## config.mk

```make
export PLATFORM = asap7
export DESIGN_NAME = prbs_rx_monitor
export DESIGN_NICKNAME = d
export VERILOG_FILES = /design/src/rtl/prbs_pkg.sv /design/src/rtl/prbs31_adv32.sv /design/src/rtl/prbs_rx_monitor.sv
export SDC_FILE = /design/constraint.sdc
export NUM_CORES = 1
export LEC_CHECK = 0
export BUFFER_PORTS_ARGS = -buffer_cell BUFx2_ASAP7_75t_R
export CAP_MARGIN = 20
export CELL_PAD_IN_SITES_DETAIL_PLACEMENT = 1
export CELL_PAD_IN_SITES_GLOBAL_PLACEMENT = 2
export CORE_ASPECT_RATIO = 0.75
export CORE_MARGIN = 1.2
export CORE_UTILIZATION = 43
export CORNER = WC
export CTS_CLUSTER_DIAMETER = 40
export CTS_CLUSTER_SIZE = 40
export DETAILED_ROUTE_END_ITERATION = 10
export PLACE_DENSITY = 0.91
export SLEW_MARGIN = 5
export SYNTH_ARGS = -nofsm -noshare
export SYNTH_HDL_FRONTEND = slang
export SYNTH_SLANG_ARGS = --single-unit
```

## constraint.sdc

```tcl
# times in ps, capacitances in fF
create_clock -name rx_user_clk_i -period 2840 [get_ports rx_user_clk_i]
set_input_delay 284 -clock rx_user_clk_i [delete_from_list [all_inputs] [get_ports rx_user_clk_i]]
set_output_delay 284 -clock rx_user_clk_i [all_outputs]
set_load 1 [all_outputs]
```

## src/rtl/prbs_pkg.sv

```systemverilog
// Shared PRBS31 definitions for the rx monitor and the traffic generator:
// tap positions, word geometry, the rx FSM state type and word-level helpers.
package prbs_pkg;

    localparam int PRBS_TAP_A = 31;
    localparam int PRBS_TAP_B = 28;
    localparam int WORD_W     = 32;
    localparam int BYTE_N     = 4;

    typedef enum logic {
        ST_SOF   = 1'b0,
        ST_CHECK = 1'b1
    } rx_state_t;

    // Advance the PRBS31 stream by one 32-bit word. Bit j of the new word is
    // stream bit (k+32+j) = s[k+32+j-31] ^ s[k+32+j-28]; offsets past the
    // previous word fall into already-computed low bits of the new word.
    function automatic logic [WORD_W-1:0] prbs31_advance(input logic [WORD_W-1:0] prev_word);
        logic [2*WORD_W-1:0] s;
        s = {{WORD_W{1'b0}}, prev_word};
        for (int j = 0; j < WORD_W; j++) begin
            s[WORD_W + j] = s[j + WORD_W - PRBS_TAP_A] ^ s[j + WORD_W - PRBS_TAP_B];
        end
        return s[2*WORD_W-1:WORD_W];
    endfunction

    // Number of set bits in a word (0..32).
    function automatic logic [5:0] popcount32(input logic [WORD_W-1:0] v);
        logic [5:0] c;
        c = '0;
        for (int i = 0; i < WORD_W; i++) begin
            c = c + {5'd0, v[i]};
        end
        return c;
    endfunction

endpackage

```

## src/rtl/prbs31_adv32.sv

```systemverilog
// Combinational 32-step PRBS31 advance: previous word in, next word out.
module prbs31_adv32
    import prbs_pkg::*;
(
    input  logic [WORD_W-1:0] prev_word,
    output logic [WORD_W-1:0] next_word
);

    assign next_word = prbs31_advance(prev_word);

endmodule

```

## src/rtl/prbs_rx_monitor.sv

```systemverilog
// PRBS31 receive monitor. Seeds a predictor from the first beat of each frame,
// compares later payload bytes against the prediction and keeps BER counters
// plus a sync indication. Two register stages: stage 1 holds the per-beat
// error mask, stage 2 folds it into the frame and link counters.
module prbs_rx_monitor
    import prbs_pkg::*;
#(
    parameter int LOCK_FRAMES = 4,
    parameter int CNT_W       = 32,
    parameter int FCNT_W      = 16
) (
    input  logic              rx_user_clk_i,
    input  logic              rx_user_rst_i,
    input  logic [31:0]       rx_data_i,
    input  logic [1:0]        rx_vldb_i,
    input  logic              rx_valid_i,
    input  logic              rx_last_i,
    input  logic              rx_user_i,
    input  logic              clr_i,
    output logic [CNT_W-1:0]  frame_cnt_o,
    output logic [CNT_W-1:0]  err_bit_cnt_o,
    output logic [FCNT_W-1:0] err_frame_cnt_o,
    output logic [FCNT_W-1:0] user_err_cnt_o,
    output logic              sync_o,
    output logic              err_o
);

    localparam logic [7:0] LOCK_RUN = 8'(LOCK_FRAMES);

    // Handshake: a beat is transferred on every clock where rx_valid_i is high;
    // there is no ready, so the monitor must accept every valid beat.

    rx_state_t         state_q, state_d;
    logic [WORD_W-1:0] pred_q;
    logic [WORD_W-1:0] expected;
    logic [WORD_W-1:0] keep;
    logic [WORD_W-1:0] mask;
    logic              seed_load;
    logic              beat_check;
    logic              beat_checked;

    logic              s1_valid;
    logic [WORD_W-1:0] s1_mask;
    logic              s1_last;
    logic              s1_user;
    logic              s1_checked;

    logic              frame_err_seen;
    logic [7:0]        run_q;
    logic [7:0]        run_next;
    logic [5:0]        pop;
    logic [CNT_W:0]    bit_sum;
    logic              frame_bad;

    prbs31_adv32 u_adv (
        .prev_word (pred_q),
        .next_word (expected)
    );

    // FSM state register.
    always_ff @(posedge rx_user_clk_i or posedge rx_user_rst_i) begin
        if (rx_user_rst_i) state_q <= ST_SOF;
        else               state_q <= state_d;
    end

    // FSM next state and per-beat control: seed on a full first beat, compare in-frame.
    always_comb begin
        state_d      = state_q;
        seed_load    = 1'b0;
        beat_check   = 1'b0;
        beat_checked = 1'b0;
        if (rx_valid_i) begin
            unique case (state_q)
                ST_SOF: begin
                    seed_load    = !rx_last_i || (rx_vldb_i == 2'd3);
                    beat_checked = seed_load;
                    if (!rx_last_i) state_d = ST_CHECK;
                end
                ST_CHECK: begin
                    beat_check   = 1'b1;
                    beat_checked = 1'b1;
                    if (rx_last_i) state_d = ST_SOF;
                end
                default: state_d = ST_SOF;
            endcase
        end
    end

    // Error mask of the current beat, with bytes above vldb dropped on the last beat.
    always_comb begin
        keep = '0;
        for (int b = 0; b < BYTE_N; b++) begin
            keep[b*8 +: 8] = (!rx_last_i || (2'(b) <= rx_vldb_i)) ? 8'hFF : 8'h00;
        end
        mask = beat_check ? ((rx_data_i ^ expected) & keep) : '0;
    end

    // Predictor: reseeded from received data at frame start, then free-runs on its own prediction.
    always_ff @(posedge rx_user_clk_i or posedge rx_user_rst_i) begin
        if (rx_user_rst_i)   pred_q <= '0;
        else if (seed_load)  pred_q <= rx_data_i;
        else if (beat_check) pred_q <= expected;
    end

    // Stage 1: register the beat's error mask and frame-end attributes.
    always_ff @(posedge rx_user_clk_i or posedge rx_user_rst_i) begin
        if (rx_user_rst_i) begin
            s1_valid   <= 1'b0;
            s1_mask    <= '0;
            s1_last    <= 1'b0;
            s1_user    <= 1'b0;
            s1_checked <= 1'b0;
        end else if (clr_i) begin
            s1_valid   <= 1'b0;
            s1_mask    <= '0;
            s1_last    <= 1'b0;
            s1_user    <= 1'b0;
            s1_checked <= 1'b0;
        end else begin
            s1_valid   <= rx_valid_i;
            s1_mask    <= mask;
            s1_last    <= rx_valid_i && rx_last_i;
            s1_user    <= rx_valid_i && rx_last_i && rx_user_i;
            s1_checked <= beat_checked;
        end
    end

    // Stage 2 arithmetic: bit-error sum with carry for saturation, frame verdict, next run length.
    always_comb begin
        pop       = popcount32(s1_mask);
        bit_sum   = {1'b0, err_bit_cnt_o} + (CNT_W+1)'(pop);
        frame_bad = frame_err_seen || (pop != 6'd0) || s1_user;
        run_next  = (run_q == LOCK_RUN) ? run_q : run_q + 8'd1;
    end

    // Stage 2: saturating counters, errored-frame pulse and clean-frame run length.
    always_ff @(posedge rx_user_clk_i or posedge rx_user_rst_i) begin
        if (rx_user_rst_i) begin
            frame_cnt_o     <= '0;
            err_bit_cnt_o   <= '0;
            err_frame_cnt_o <= '0;
            user_err_cnt_o  <= '0;
            err_o           <= 1'b0;
            run_q           <= '0;
            frame_err_seen  <= 1'b0;
        end else if (clr_i) begin
            frame_cnt_o     <= '0;
            err_bit_cnt_o   <= '0;
            err_frame_cnt_o <= '0;
            user_err_cnt_o  <= '0;
            err_o           <= 1'b0;
            run_q           <= '0;
            frame_err_seen  <= 1'b0;
        end else begin
            err_o <= 1'b0;
            if (s1_valid) begin
                err_bit_cnt_o <= bit_sum[CNT_W] ? '1 : bit_sum[CNT_W-1:0];
                if (s1_last) begin
                    frame_err_seen <= 1'b0;
                    if (frame_cnt_o != '1) frame_cnt_o <= frame_cnt_o + 1'b1;
                    if (s1_user && (user_err_cnt_o != '1)) user_err_cnt_o <= user_err_cnt_o + 1'b1;
                    if (frame_bad) begin
                        if (err_frame_cnt_o != '1) err_frame_cnt_o <= err_frame_cnt_o + 1'b1;
                        err_o <= 1'b1;
                        run_q <= '0;
                    end else if (s1_checked) begin
                        run_q <= run_next;
                    end
                end else begin
                    frame_err_seen <= frame_bad;
                end
            end
        end
    end

    assign sync_o = (run_q == LOCK_RUN);

endmodule

```

# Yosys cells after proc, flatten, opt, wreduce, memory -nomap -nowiden
# Cells that the tools add are included.
[word_totals] regBits=175 input_bits=40 output_inout_bits=98 elab_cells=164
[classes] add_sub_neg=36 n_lt_le_gt_ge=3 n_eq_ne=6 n_mux=47 bitwise_logic=35 reduce_logical=23
[op_table] operator="two-way mux 32 bit" n=11
[op_table] operator="adder 6 x 1 -> 6 bit" n=26
[op_table] operator="two-way mux 16 bit" n=9
[op_table] operator="two-way mux 8 bit" n=9
[op_table] operator="adder 32 x 6 -> 33 bit" n=1
[op_table] operator="adder 16 x 1 -> 16 bit (second input constant)" n=2
[op_table] operator="adder 32 x 1 -> 32 bit (second input constant)" n=1
[op_table] operator="AND 32 bit" n=1
[op_table] operator="inequality test 16 bit (second input constant)" n=2
[op_table] operator="inequality test 32 bit (second input constant)" n=1
[op_table] operator="XOR 1 bit" n=32
[op_table] operator="XOR 32 bit" n=1
[op_table] operator="two-way mux 1 bit" n=17
[op_table] operator="nonzero test 2 bit" n=7
[op_table] operator="adder 8 x 1 -> 8 bit (second input constant)" n=1
[op_table] operator="== test 8 x 3 -> 1 bit (second input constant)" n=1
[op_table] operator="AND reduction 4 bit" n=2
[op_table] operator="adder 5 x 1 -> 6 bit" n=1
[op_table] operator="logical OR 1 bit" n=6
[op_table] operator="AND reduction 3 bit" n=2
[op_table] operator="nonzero test 6 bit" n=1
[op_table] operator="adder 4 x 1 -> 5 bit" n=1
[op_table] operator="adder 3 x 1 -> 4 bit" n=1
[op_table] operator="less-or-equal comparator 2 bit (first input constant)" n=2
[op_table] operator="10 further kinds" n=12

# Depth between registers and ports, before layout
# Gate-level depths: netlist (run 1).
[depth] depth_word=38 mapped_depth=30 depth_no_buf=26

# By module
# A second synthesis (run 1) with hierarchy kept.
[unflattened] cells_unflattened=1066 hier_area_um2=153.017
[modules_own_cells] mod="prbs_rx_monitor" instances=1 cells_per_inst=1034 area_each_um2=147.841 seq_area_each_um2=66.339
[modules_own_cells] mod="prbs31_adv32" instances=1 cells_per_inst=32 area_each_um2=5.176 seq_area_each_um2=0.000

# Least setup slack after synthesis (run 1)
# Ideal clock, no wire load.
[synth_path] kind="reg2reg" from="reg s1_mask[7]" to="reg err_bit_cnt_o[31]" setup_time_ps=38.9 arrival_ps=1608.9 required_time_ps=2801.1 setup_slack_ps=1192.3 stages_incl_launch_ff=30 n_path_buf=3 period_less_slack_ps=1647.7 cell_sequence="DFFASRHQNx1 FAx1 INVx1 FAx1 INVx1 FAx1 INVx1 FAx1 INVx1 FAx1 INVx1 FAx1 AND2x2 FAx1 INVx1 FAx1 XNOR2x2 OA21x2 OR2x2 BUFx2 FAx1 INVx1 OR3x1 OA21x2 AND3x1 BUFx3 BUFx6f OR3x1 OR5x1 AOI21x1"
[synth_between] elab_chain_len=29
[synth_lines] element="start, declared" line_no="prbs_rx_monitor.sv:43" text="logic [WORD_W-1:0] s1_mask;"
[synth_lines] element="start signal, assigned" line_no="prbs_rx_monitor.sv:121" text="s1_mask <= mask;"
[synth_lines] element="adder 6 x 1 -> 6 bit (25 in a row)" line_no="prbs_pkg.sv:32" text="c = c + {5'd0, v[i]};"
[synth_lines] element="adder 32 x 6 -> 33 bit" line_no="prbs_rx_monitor.sv:131" text="bit_sum = {1'b0, err_bit_cnt_o} + (CNT_W+1)'(pop);"
[synth_lines] element="two-way mux 32 bit" line_no="prbs_rx_monitor.sv:157" text="err_bit_cnt_o <= bit_sum[CNT_W] ? '1 : bit_sum[CNT_W-1:0];"
[synth_lines] element="two-way mux 32 bit" line_no="prbs_rx_monitor.sv:156" text="if (s1_valid) begin"
[synth_lines] element="two-way mux 32 bit" line_no="prbs_rx_monitor.sv:146" text="end else if (clr_i) begin"
[synth_lines] element="end signal, assigned" line_no="prbs_rx_monitor.sv:157"
[synth_lines] element="end, declared" line_no="prbs_rx_monitor.sv:21" text="output logic [CNT_W-1:0] err_bit_cnt_o,"
# Every way passes these cells. The select of a mux whose other input is x is not followed.
# A chain may end at the register's enable or synchronous reset.

# Final worst setup path (run 1)
[layout_path] from="reg s1_mask[7]" to="reg err_bit_cnt_o[9]"
# The elaborated chain is that of the path after synthesis.

==> metrics.md, run 1 <==
| Metric | Value |
|---|---|
| Die Y | `18.8 microns` |
| RSZ-0062 raised after global routing | `false` |
| Clk_skew | `~11 ps` |
| Largest area contributor in the netlist | `DFFASRHQNx1` |
| Vias per inst | `7.22` |
| Ratio of cells with drive above 1 in the final layout | `between 20 and 30%` |
| Placed Cells | `1,448` |
| Total CTS buffers | `17` |
| Worst slew margin | `22.8%` |
| Global-route wire length before repair | `5360 microns` |
| Post-route insts no fill | `around 1,500` |
| Initial DRC Count | `~340` |
| Hpwl dp | `between 2000 and 2500 microns` |
| Max-slew violations | `0` |
| Antenna Nets Post-Route | `0` |
| PD cells | `1350 nW/um^2` |
| Gr ovfl total | `0` |
| Leakage | `1870 nW` |
| Row count | `60` |
| Most common cell on crit path | `FAx1` |
| Final setup vio count | `0` |
| Register area share after synthesis | `between 40% and 50%` |
| Worst skew pair latency | `between 100 and 150 ps` |
| Post-synth ARST share | `100%` |
| Clock-pin transition on the worst setup and hold timing paths | `about 22 ps` |
| Largest net degree at the start of global routing | `between 70 and 80` |
| Yosys warns | `1` |
| Final min period | `1805 ps` |
| Final nets | `~1,400` |
| Arr. time, crit path | `~1900 ps` |
| Synthesized flop and latch total | `about 170` |
| Die W | `about 24 microns` |
| PnR worst setup slack | `between 1000 and 1500 ps` |
| GP Congestion | `roughly 0.55` |
| Total Wirelength | `roughly 3400 microns` |
| DR WL/cell | `about 2.3 microns` |
| Top_reg_cell synth | `DFFASRHQNx1` |
| ANT cells | `0` |
| CTS Hold Bufs | `0` |
| Netlist cell types | `37` |
| Most common cell in the synthesized netlist | `INVx1` |
| Mapped cell area | `154 sq um` |
| Fillers | `about 2,300` |
| Max Freq | `0.554 GHz` |
| Worst VDD drop | `between 0.0007 and 0.0008 V` |
| WS Path Type | `reg2reg` |
| Top cell type's share of synthesized area | `42.7%` |
| CTS sink cnt | `between 150 and 200` |
| Layout Area Growth over Synthesis | `16.0%` |
| Area contributors post-synth | `DFFASRHQNx1 (43%), XNOR2x2 (9.4%), INVx1 (5.5%), OAI21x1 (4.9%), OR3x1 (3.8%)` |
| Total negative slack | `0 ps` |
| Cells after Synth | `~1,100` |
| Worst Path Max Fanout | `20` |
| Drt pass-1 iters | `4` |
| Worst slew pin tran | `roughly 250 ps` |
| IO Port Bufs | `about 140` |
| Vias | `~11,000` |
| Fin crit share | `a little under two thirds` |
| Post-CTS Setup Bufs | `0` |
| Tot GR Track Use | `9.11%` |
| CTS Root Cell | `BUFx8` |
| Number of global-route vias before repair | `10,132` |
| Htree depth | `4` |
| Initial Util | `43.7%` |
| DP Worst Slack | `slightly above 1000 ps` |
| Fin. Hold Viols | `0` |
| Worst setup EP type | `flip-flop` |
| Max incr delay on CP | `roughly 140 ps` |
| CP required | `2920 ps` |
| Slowest-stage cell, CP | `FAx1` |
| Core Box Area | `~350 sq um` |
| CTS tree | `built` |
| Delay-heaviest family, CP | `adder cells` |
| Ports | `138` |
| Status | `completed` |
| Mapped Avg Cell Area | `approximately 0.14 sq um` |
| Residual DRC | `0` |
| Max cap viols | `0` |
| DIE AREA | `roughly 460 sq um` |
| Layout Utilization | `50.7%` |
| Post-synth top cells | `INVx1 (194), DFFASRHQNx1 (174), XNOR2x2 (90)` |
| Setup crit start kind | `flip-flop` |
| Number of buffers and inverters on the critical path | `7` |
| Clock buffer depth | `2` |
| Post-CTS sizing | `0` |
| Hold Crit Class | `reg2reg` |
## through the flow
| step | power, mW | hold slack, ps | area, sq um |
|---|---|---|---|
| after floorplan | 0.167 | 77.4 | 162 |
| after global placement | 0.177 | 81.7 | 171 |
| after detailed placement | 0.178 | 82.7 | 171 |
| after CTS | 0.243 | 82.4 | 179 |
| after global routing | 0.252 | 86.4 | 179 |
| final | 0.242 | 82.6 | 179 |
## layout make-up
type,count,area [sq um],share of cell area [%]
tie cells,174,7.61,4.25
clock buffers,17,5.31,2.96
well taps,120,3.50,1.95
repair buffers,147,10.8,6.02
flip-flops and latches,174,66.0,36.8
clock inverters,15,2.54,1.42
inverters,194,8.56,4.78
multi-input cells,639,74.8,41.8
## layer usage
| layer | vias to the layer above | routed length [microns] | GRT usage, % |
|---|---|---|---|
| M1 | 3885 | - | - |
| M2 | 6163 | 1380 | 22.2 |
| M3 | 539 | 1630 | 17.7 |
| M4 | 99 | 285 | 2.75 |
| M5 | 0 | 100 | 2.06 |
| M6 | 0 | 0 | 0 |
| M7 | - | 0 | 0 |
## sequential cells by signal, indices dropped and copies added, names as in the netlist, 8 cells and up
signal and count:
s1_mask 32, err_frame_cnt_o 16, pred_q 31, run_q 8, err_bit_cnt_o 32, user_err_cnt_o 16
frame_cnt_o 32
## worst paths after layout
kind                            cells after the start  slack [ps]           start          endpoint
worst max-delay path                               26        1035      s1_mask[7]  err_bit_cnt_o[9]
worst min-delay path                                1          83  frame_err_seen    frame_err_seen
worst max register to register                     26        1035      s1_mask[7]  err_bit_cnt_o[9]
worst min register to register                      1          83  frame_err_seen    frame_err_seen
max in group asynchronous                           3        2393   rx_user_rst_i  err_bit_cnt_o[8]
min in group asynchronous                           2         215   rx_user_rst_i   frame_cnt_o[30]
## worst register-to-register path: cells and delay by family, from the launching register on
family,cells,stage delay (ps)
XOR/XNOR,1,75
adder cells (fa/ha/maj),9,790
buffers and inverters,7,236
AO/OA/AOI/OAI,4,241
flip-flops,1,101
AND/OR/NAND/NOR,5,326
## where the power goes
group	total (mW)	internal [mW]	leakage [nW]	switching [mW]
sequential	0.0576	0.0484	334	0.00893
combinational	0.120	0.0595	1380	0.0593
clock	0.0640	0.0352	153	0.0287
## cell usage in the layout, fill, tap and decap left out, types with 6 or more instances in the layout
| cell | instances |
|---|---|
| AND2x2 | 48 |
| AND3x1 | 50 |
| AND4x1 | 11 |
| AND5x1 | 6 |
| AO21x1 | 29 |
| AO221x1 | 31 |
| AOI21x1 | 10 |
| AOI221x1 | 7 |
| BUFx16f | 16 |
| BUFx2 | 145 |
| DFFASRHQNx1 | 174 |
| FAx1 | 27 |
| INVx1 | 192 |
| NAND2x1 | 22 |
| NOR2x1 | 27 |
| NOR3x1 | 7 |
| OA211x2 | 21 |
| OA21x2 | 19 |
| OAI21x1 | 65 |
| OR2x2 | 27 |
| OR3x1 | 67 |
| OR4x1 | 36 |
| OR5x1 | 16 |
| TIEHIx1 | 174 |
| XNOR2x2 | 90 |
## kinds of logic (layout without fill, tap and decap cells)
| kind of cell | Yosys count | count (layout) | synth area share, % |
|---|---|---|---|
| other | 1 | 174 | 0.0283 |
| buffers and inverters | 259 | 373 | 8.74 |
| DFF | 174 | 174 | 42.7 |
| adders and majority gates | 31 | 31 | 3.91 |
| AOI/OAI and AO/OA | 195 | 195 | 15.4 |
| xor gates and xnor gates | 94 | 94 | 9.79 |
| and+or+nand+nor | 319 | 319 | 19.4 |
Power figures use the tool's default switching activity.
==> run 2: changes to the inputs <==
Settings changed: CORE_UTILIZATION 43 to 40, PLACE_DENSITY 0.91 to 0.86.
Clock period 2840 ps to 1820 ps, I/O delays scaled along.
==> metrics.md, run 2 (synthesized netlist as in run 1, its figures left out) <==
| Metric | Value |
|---|---|
| Pint | `0.229 mW (+60%)` |
| Initial Util | `40.7% (-2.9 points)` |
| Arr. time, crit path | `1821 ps (-63 ps)` |
| Row count | `62 (+3.3%)` |
| Worst setup EP type | `flip-flop` |
| Register share of total power | `23.8% (about the same)` |
| Number of buffers and inverters on the critical path | `7 (unchanged)` |
| Post-CTS sizing | `0 (unchanged)` |
| Clk_skew | `13.7 ps (+3.00 ps)` |
| Setup slack, reg-to-reg | `78 ps (-958 ps)` |
| CTS Hold Bufs | `0 (unchanged)` |
| Max-slew violations | `0 (unchanged)` |
| Ratio of cells with drive above 1 in the final layout | `29.2% (+0.074 points)` |
| Final nets | `1,414 (unchanged)` |
| Antenna Nets Post-Route | `0 (unchanged)` |
| Max Freq | `0.574 GHz (+3.6%)` |
| Tot GR Track Use | `8.39% (-0.71 points)` |
| Fin crit share | `95.7% (+32 points)` |
| Setup crit start kind | `flip-flop` |
| M3 wire length | `1640 microns (+0.68%)` |
| Sw power | `0.147 mW (+51%)` |
| Wire length on M4 | `246 microns (-14%)` |
| Vias per inst | `7.19 (-0.42%)` |
| Logic pwr share | `50.1% (+0.4 points)` |
| Clock power frac | `26.1% (-0.4 points)` |
| Total Wirelength | `3370 microns (-0.62%)` |
| Sw Share | `38.9% (-1.2 points)` |
| Flip-flop and latch area | `66.0 sq um (unchanged)` |
| Residual DRC | `0 (unchanged)` |
| CP required | `1899 ps (-1021 ps)` |
| Leakage | `1870 nW (about the same)` |
| Drt pass-1 iters | `4 (unchanged)` |
| Gr ovfl total | `0 (unchanged)` |
| Commonest non-fill, non-tap cell in the layout | `INVx1` |
| M2 wire length | `1410 microns (+2.0%)` |
| Worst slew pin tran | `220 ps (-27.4 ps)` |
| Largest net degree at the start of global routing | `87 (+13%)` |
| Hold Crit Class | `reg2reg` |
| PD cells | `2110 nW/um^2 (+56%)` |
| Ports | `138 (unchanged)` |
| Hpwl dp | `2530 microns (+1.1%)` |
| Layout Utilization | `47.2% (-3.5 points)` |
| Top Registers | `err_bit_cnt_o x32, frame_cnt_o x32, s1_mask x32` |
| Worst skew pair latency | `119 ps (+2 ps)` |
| IO Port Bufs | `137 (unchanged)` |
| Layout Area Growth over Synthesis | `15.9%` |
| Number of global-route vias before repair | `10,064 (-0.67%)` |
| Final min period | `1742 ps (-62.3 ps)` |
| CTS sink cnt | `174 (unchanged)` |
| Post-CTS Setup Bufs | `0 (unchanged)` |
| Placed Cells | `1,452 (+0.28%)` |
| Total CTS buffers | `17 (unchanged)` |
| WS Path Type | `reg2reg` |
| Fin. Hold Viols | `0 (unchanged)` |
| Die W | `25.1 microns (+3.3%)` |
| Die Y | `19.4 microns (+3.2%)` |
| Initial DRC Count | `367 (+7.6%)` |
| Max cap viols | `0 (unchanged)` |
| Most frequent cells in the layout | `INVx1 (192), DFFASRHQNx1 (174), TIEHIx1 (174), BUFx2 (146), XNOR2x2 (90)` |
| Post-route insts no fill | `1,484 (+0.27%)` |
| Fillers | `2,422 (+3.6%)` |
| Worst VDD drop | `0.000984 V (+34%)` |
| Htree depth | `4 (unchanged)` |
| Most common cell on crit path | `FAx1` |
| Multi-input gate area | `74.9 sq um (about the same)` |
| Final setup vio count | `0 (unchanged)` |
| Worst slew margin | `31.4% (+8.6 points)` |
| Delay-heaviest family, CP | `adder cells` |
| Clock-pin transition on the worst setup and hold timing paths | `21 ps (about the same)` |
| Global-route wire length before repair | `5350 microns (-0.22%)` |
| Power after layout | `0.377 mW (+56%)` |
| Topmost layer with routed signal wires | `M5` |
| Clock buffer depth | `2 (unchanged)` |
| Total negative slack | `0 ps (unchanged)` |
| DIE AREA | `487 sq um (+6.6%)` |
| Status | `completed` |
| CTS tree | `built` |
| Slowest-stage cell, CP | `FAx1` |
| Worst Path Max Fanout | `20 (unchanged)` |
| DR WL/cell | `2.27 microns (-0.89%)` |
| CTS Root Cell | `BUFx8` |
| Core Box Area | `379 sq um (+7.2%)` |
| Vias | `10,670 (-0.15%)` |
| RSZ-0062 raised after global routing | `false` |
| ANT cells | `0 (unchanged)` |
| GP Congestion | `0.536 (-2.0%)` |
| Max incr delay on CP | `132 ps (-4 ps)` |
[run 2: through the flow]
stage,hold WS (ps),instance area [sq um],setup WS [ps]
final,80.3,179,77.6
after global routing,82.0,179,1.10
after CTS,81.3,179,7.69
after detailed placement,81.5,171,17.3
after global placement,82.4,171,72.6
after floorplan,77.4,162,172
[run 2: final timing paths]
| check | startpoint | end | cells past startpoint |
|---|---|---|---|
| worst max-delay path | s1_mask[7] | err_bit_cnt_o[9] | 26 |
| worst min-delay path | frame_err_seen | frame_err_seen | 1 |
| worst max register to register | s1_mask[7] | err_bit_cnt_o[9] | 26 |
| worst min register to register | frame_err_seen | frame_err_seen | 1 |
| max in group asynchronous | rx_user_rst_i | err_bit_cnt_o[5] | 3 |
| min in group asynchronous | rx_user_rst_i | frame_cnt_o[1] | 2 |
[run 2: layer usage]
| metal | up-vias | GRT usage, % |
|---|---|---|
| M7 | - | 0 |
| M6 | 0 | 0 |
| M5 | 0 | 1.77 |
| M4 | 99 | 2.25 |
| M3 | 514 | 16.5 |
| M2 | 6172 | 20.5 |
| M1 | 3885 | - |
[run 2: final cells by class]
| type | instances | area share (%) |
|---|---|---|
| clock buffer | 23 | 3.53 |
| clock inverter | 9 | 0.620 |
| inverter | 194 | 4.79 |
| multi-input combinational | 639 | 41.9 |
| sequential | 174 | 36.9 |
| tap | 124 | 2.02 |
| tie | 174 | 4.26 |
| timing repair buffer | 147 | 6.04 |
[run 2: worst register-to-register path, stage by stage (launching register included)]
cell and delay [ps]:
DFFASRHQNx1 100, FAx1 131, INVx1 33, FAx1 102, INVx1 33, FAx1 92, INVx1 29, FAx1 73
INVx1 32, FAx1 86, INVx1 29, FAx1 132, AND2x2 68, FAx1 60, INVx1 38, FAx1 62
XNOR2x2 74, OA21x2 33, OR2x2 43, FAx1 49, INVx1 44, OR3x1 52, OA21x2 43, AND3x2 64
OAI21x1 99, OR5x1 68, OA211x2 39
[run 2: power groups by stage]
stage	clock, mW	sequential [mW]	combinational, mW
floorplan	0	0.0888	0.171
global placement	0	0.0908	0.186
detailed placement	0	0.0910	0.189
CTS	0.0999	0.0899	0.189
global route	0.103	0.0908	0.198
finish	0.0987	0.0897	0.189
==> run 3: changes to the inputs <==
Settings changed: REMOVE_ABC_BUFFERS set to 1.
==> metrics.md, run 3 (synthesized netlist as in run 1, its figures left out) <==
| Metric | Value |
|---|---|
| Vias | `10,796 (+1.2%)` |
| Die Y | `19.4 microns (unchanged)` |
| Initial Util | `40.7% (unchanged)` |
| Most frequent cells in the layout | `INVx1 (192), DFFASRHQNx1 (174), TIEHIx1 (174), BUFx2 (148), XNOR2x2 (90)` |
| Total Wirelength | `3400 microns (+0.95%)` |
| Number of global-route vias before repair | `10,104 (+0.40%)` |
| Leakage | `1870 nW (+0.17%)` |
| Final min period | `1713 ps (-29.9 ps)` |
| Worst VDD drop | `0.000932 V (-5.3%)` |
| Slowest-stage cell, CP | `FAx1` |
| Htree depth | `4 (unchanged)` |
| Core Box Area | `379 sq um (unchanged)` |
| Clock buffer depth | `2 (unchanged)` |
| Fillers | `2,442 (+0.83%)` |
| Max cap viols | `0 (unchanged)` |
| Layout Utilization | `47.2% (about the same)` |
| Max Freq | `0.584 GHz (+1.7%)` |
| CTS tree | `built` |
| GP Congestion | `0.551 (+2.9%)` |
| CTS sink cnt | `174 (unchanged)` |
| Arr. time, crit path | `1793 ps (-29 ps)` |
| M2 Resource Use GR | `21.4% (+0.83 points)` |
| Layout Area Growth over Synthesis | `15.8% (about the same)` |
| Fin crit share | `94.1% (-1.6 points)` |
| Gr busiest metal | `M2` |
| Power after layout | `0.381 mW (+1.0%)` |
| DR WL/cell | `2.29 microns (+0.95%)` |
| Worst slew pin tran | `276 ps (+56.5 ps)` |
| DIE AREA | `487 sq um (unchanged)` |
| Most common cell on crit path | `FAx1` |
| Max-slew violations | `0 (unchanged)` |
| Worst slew margin | `13.7% (-18 points)` |
| CP required | `1900 ps (about the same)` |
| Row count | `62 (unchanged)` |
| Initial DRC Count | `275 (-25%)` |
| DP Worst Slack | `9.89 ps (-7.36 ps)` |
| RSZ-0062 raised after global routing | `false` |
| CTS Root Cell | `BUFx8` |
| Total CTS buffers | `17 (unchanged)` |
| Setup crit start kind | `flip-flop` |
| Vias per inst | `7.27 (+1.2%)` |
| Gr ovfl total | `0 (unchanged)` |
| IO Port Bufs | `137 (unchanged)` |
| Drt pass-1 iters | `4 (unchanged)` |
| Fin. Hold Viols | `0 (unchanged)` |
| PD cells | `2130 nW/um^2 (+1.1%)` |
| Clk_skew | `9.90 ps (-3.81 ps)` |
| Largest net degree at the start of global routing | `93 (+6.9%)` |
| Worst skew pair latency | `116 ps (-3 ps)` |
| Worst setup EP type | `flip-flop` |
| Global-route wire length before repair | `5390 microns (+0.64%)` |
| Status | `completed` |
| Final hold slack | `82.5 ps (+2.13 ps)` |
| PnR worst setup slack | `107 ps (+29.9 ps)` |
| ANT cells | `0 (unchanged)` |
| Hold Crit Class | `reg2reg` |
| Final setup vio count | `0 (unchanged)` |
| WS Path Type | `reg2reg` |
| Final nets | `1,415 (+0.071%)` |
| Die W | `25.1 microns (unchanged)` |
| Clock-pin transition on the worst setup and hold timing paths | `20 ps (about the same)` |
| M4 Usage GRT | `2.52% (+0.27 points)` |
| Max incr delay on CP | `135 ps (+3 ps)` |
| M3 Track Usage GR | `16.1% (-0.39 points)` |
| Total negative slack | `0 ps (unchanged)` |
| Ratio of cells with drive above 1 in the final layout | `29.2% (unchanged)` |
| Hpwl dp | `2510 microns (-0.42%)` |
| Commonest non-fill, non-tap cell in the layout | `INVx1` |
| Top Registers | `err_bit_cnt_o x32, frame_cnt_o x32, s1_mask x32` |
| Worst Path Max Fanout | `20 (unchanged)` |
| Antenna Nets Post-Route | `0 (unchanged)` |
| Ports | `138 (unchanged)` |
| Tot GR Track Use | `8.48% (+0.084 points)` |
| CTS Hold Bufs | `0 (unchanged)` |
| Residual DRC | `0 (unchanged)` |
[run 3: changes by cell type in the layout (fill, tap and decap cells not counted)]
cell          delta
BUFx10           +3
BUFx2            +2
BUFx3            -1
BUFx8            -1
CKINVDCx6p67     -1
INVx3            +1
INVx5            -3
[run 3: timing repair]
action,CTS,global route
setup endpoints to repair,1,27
resized for setup,0,1
pin swaps,1,1
setup buffers,0,1
gates cloned,0,0
[run 3: worst max-delay path, delay by kind of cell (launching register included)]
kind	cells	cell delay, ps
xor+xnor	1	76
compound gates	4	207
fa+ha+maj	9	800
flops	1	80
simple gates	5	280
buf+inv	7	230
[run 3: metrics by stage]
stage,instance area [sq um],cells
6_report,179,1484
5_1_grt,179,1484
4_1_cts,179,1483
3_5_place_dp,171,1452
3_3_place_gp,171,1452
2_1_floorplan,157,1181
[run 3: report_power, final]
part           switching, mW  leakage (nW)  total (mW)  internal, mW
logic                 0.0950          1380       0.192        0.0952
registers             0.0138           334      0.0897        0.0756
clock network         0.0372           154       0.100        0.0626
total                  0.146          1870       0.381         0.233
[run 3: path summary, 6_finish.rpt]
kind | startpoint | slack (ps) | cells after the start | endpoint
max | s1_mask[1] | 107 | 26 | err_bit_cnt_o[9]
min | frame_err_seen | 82 | 1 | frame_err_seen
max reg2reg | s1_mask[1] | 107 | 26 | err_bit_cnt_o[9]
min reg2reg | frame_err_seen | 82 | 1 | frame_err_seen
max in group asynchronous | rx_user_rst_i | 1488 | 3 | s1_mask[26]
min in group asynchronous | rx_user_rst_i | 108 | 2 | frame_cnt_o[6]
[run 3: area by class of cell]
type,count,area (sq um),area share (%)
inverter,194,8.56,4.79
clock inverter,6,0.525,0.294
timing repair buffer,148,10.9,6.08
tie,174,7.61,4.26
sequential,174,66.0,36.9
clock buffer,25,6.75,3.78
multi-input combinational,639,74.9,41.9
tap,124,3.62,2.02
[run 3: layer usage]
layer  vias up  wire [microns]
M2        6299            1470
M6           0               0
M1        3885               -
M7           -               0
M3         518            1610
M4          94             253
M5           0              71
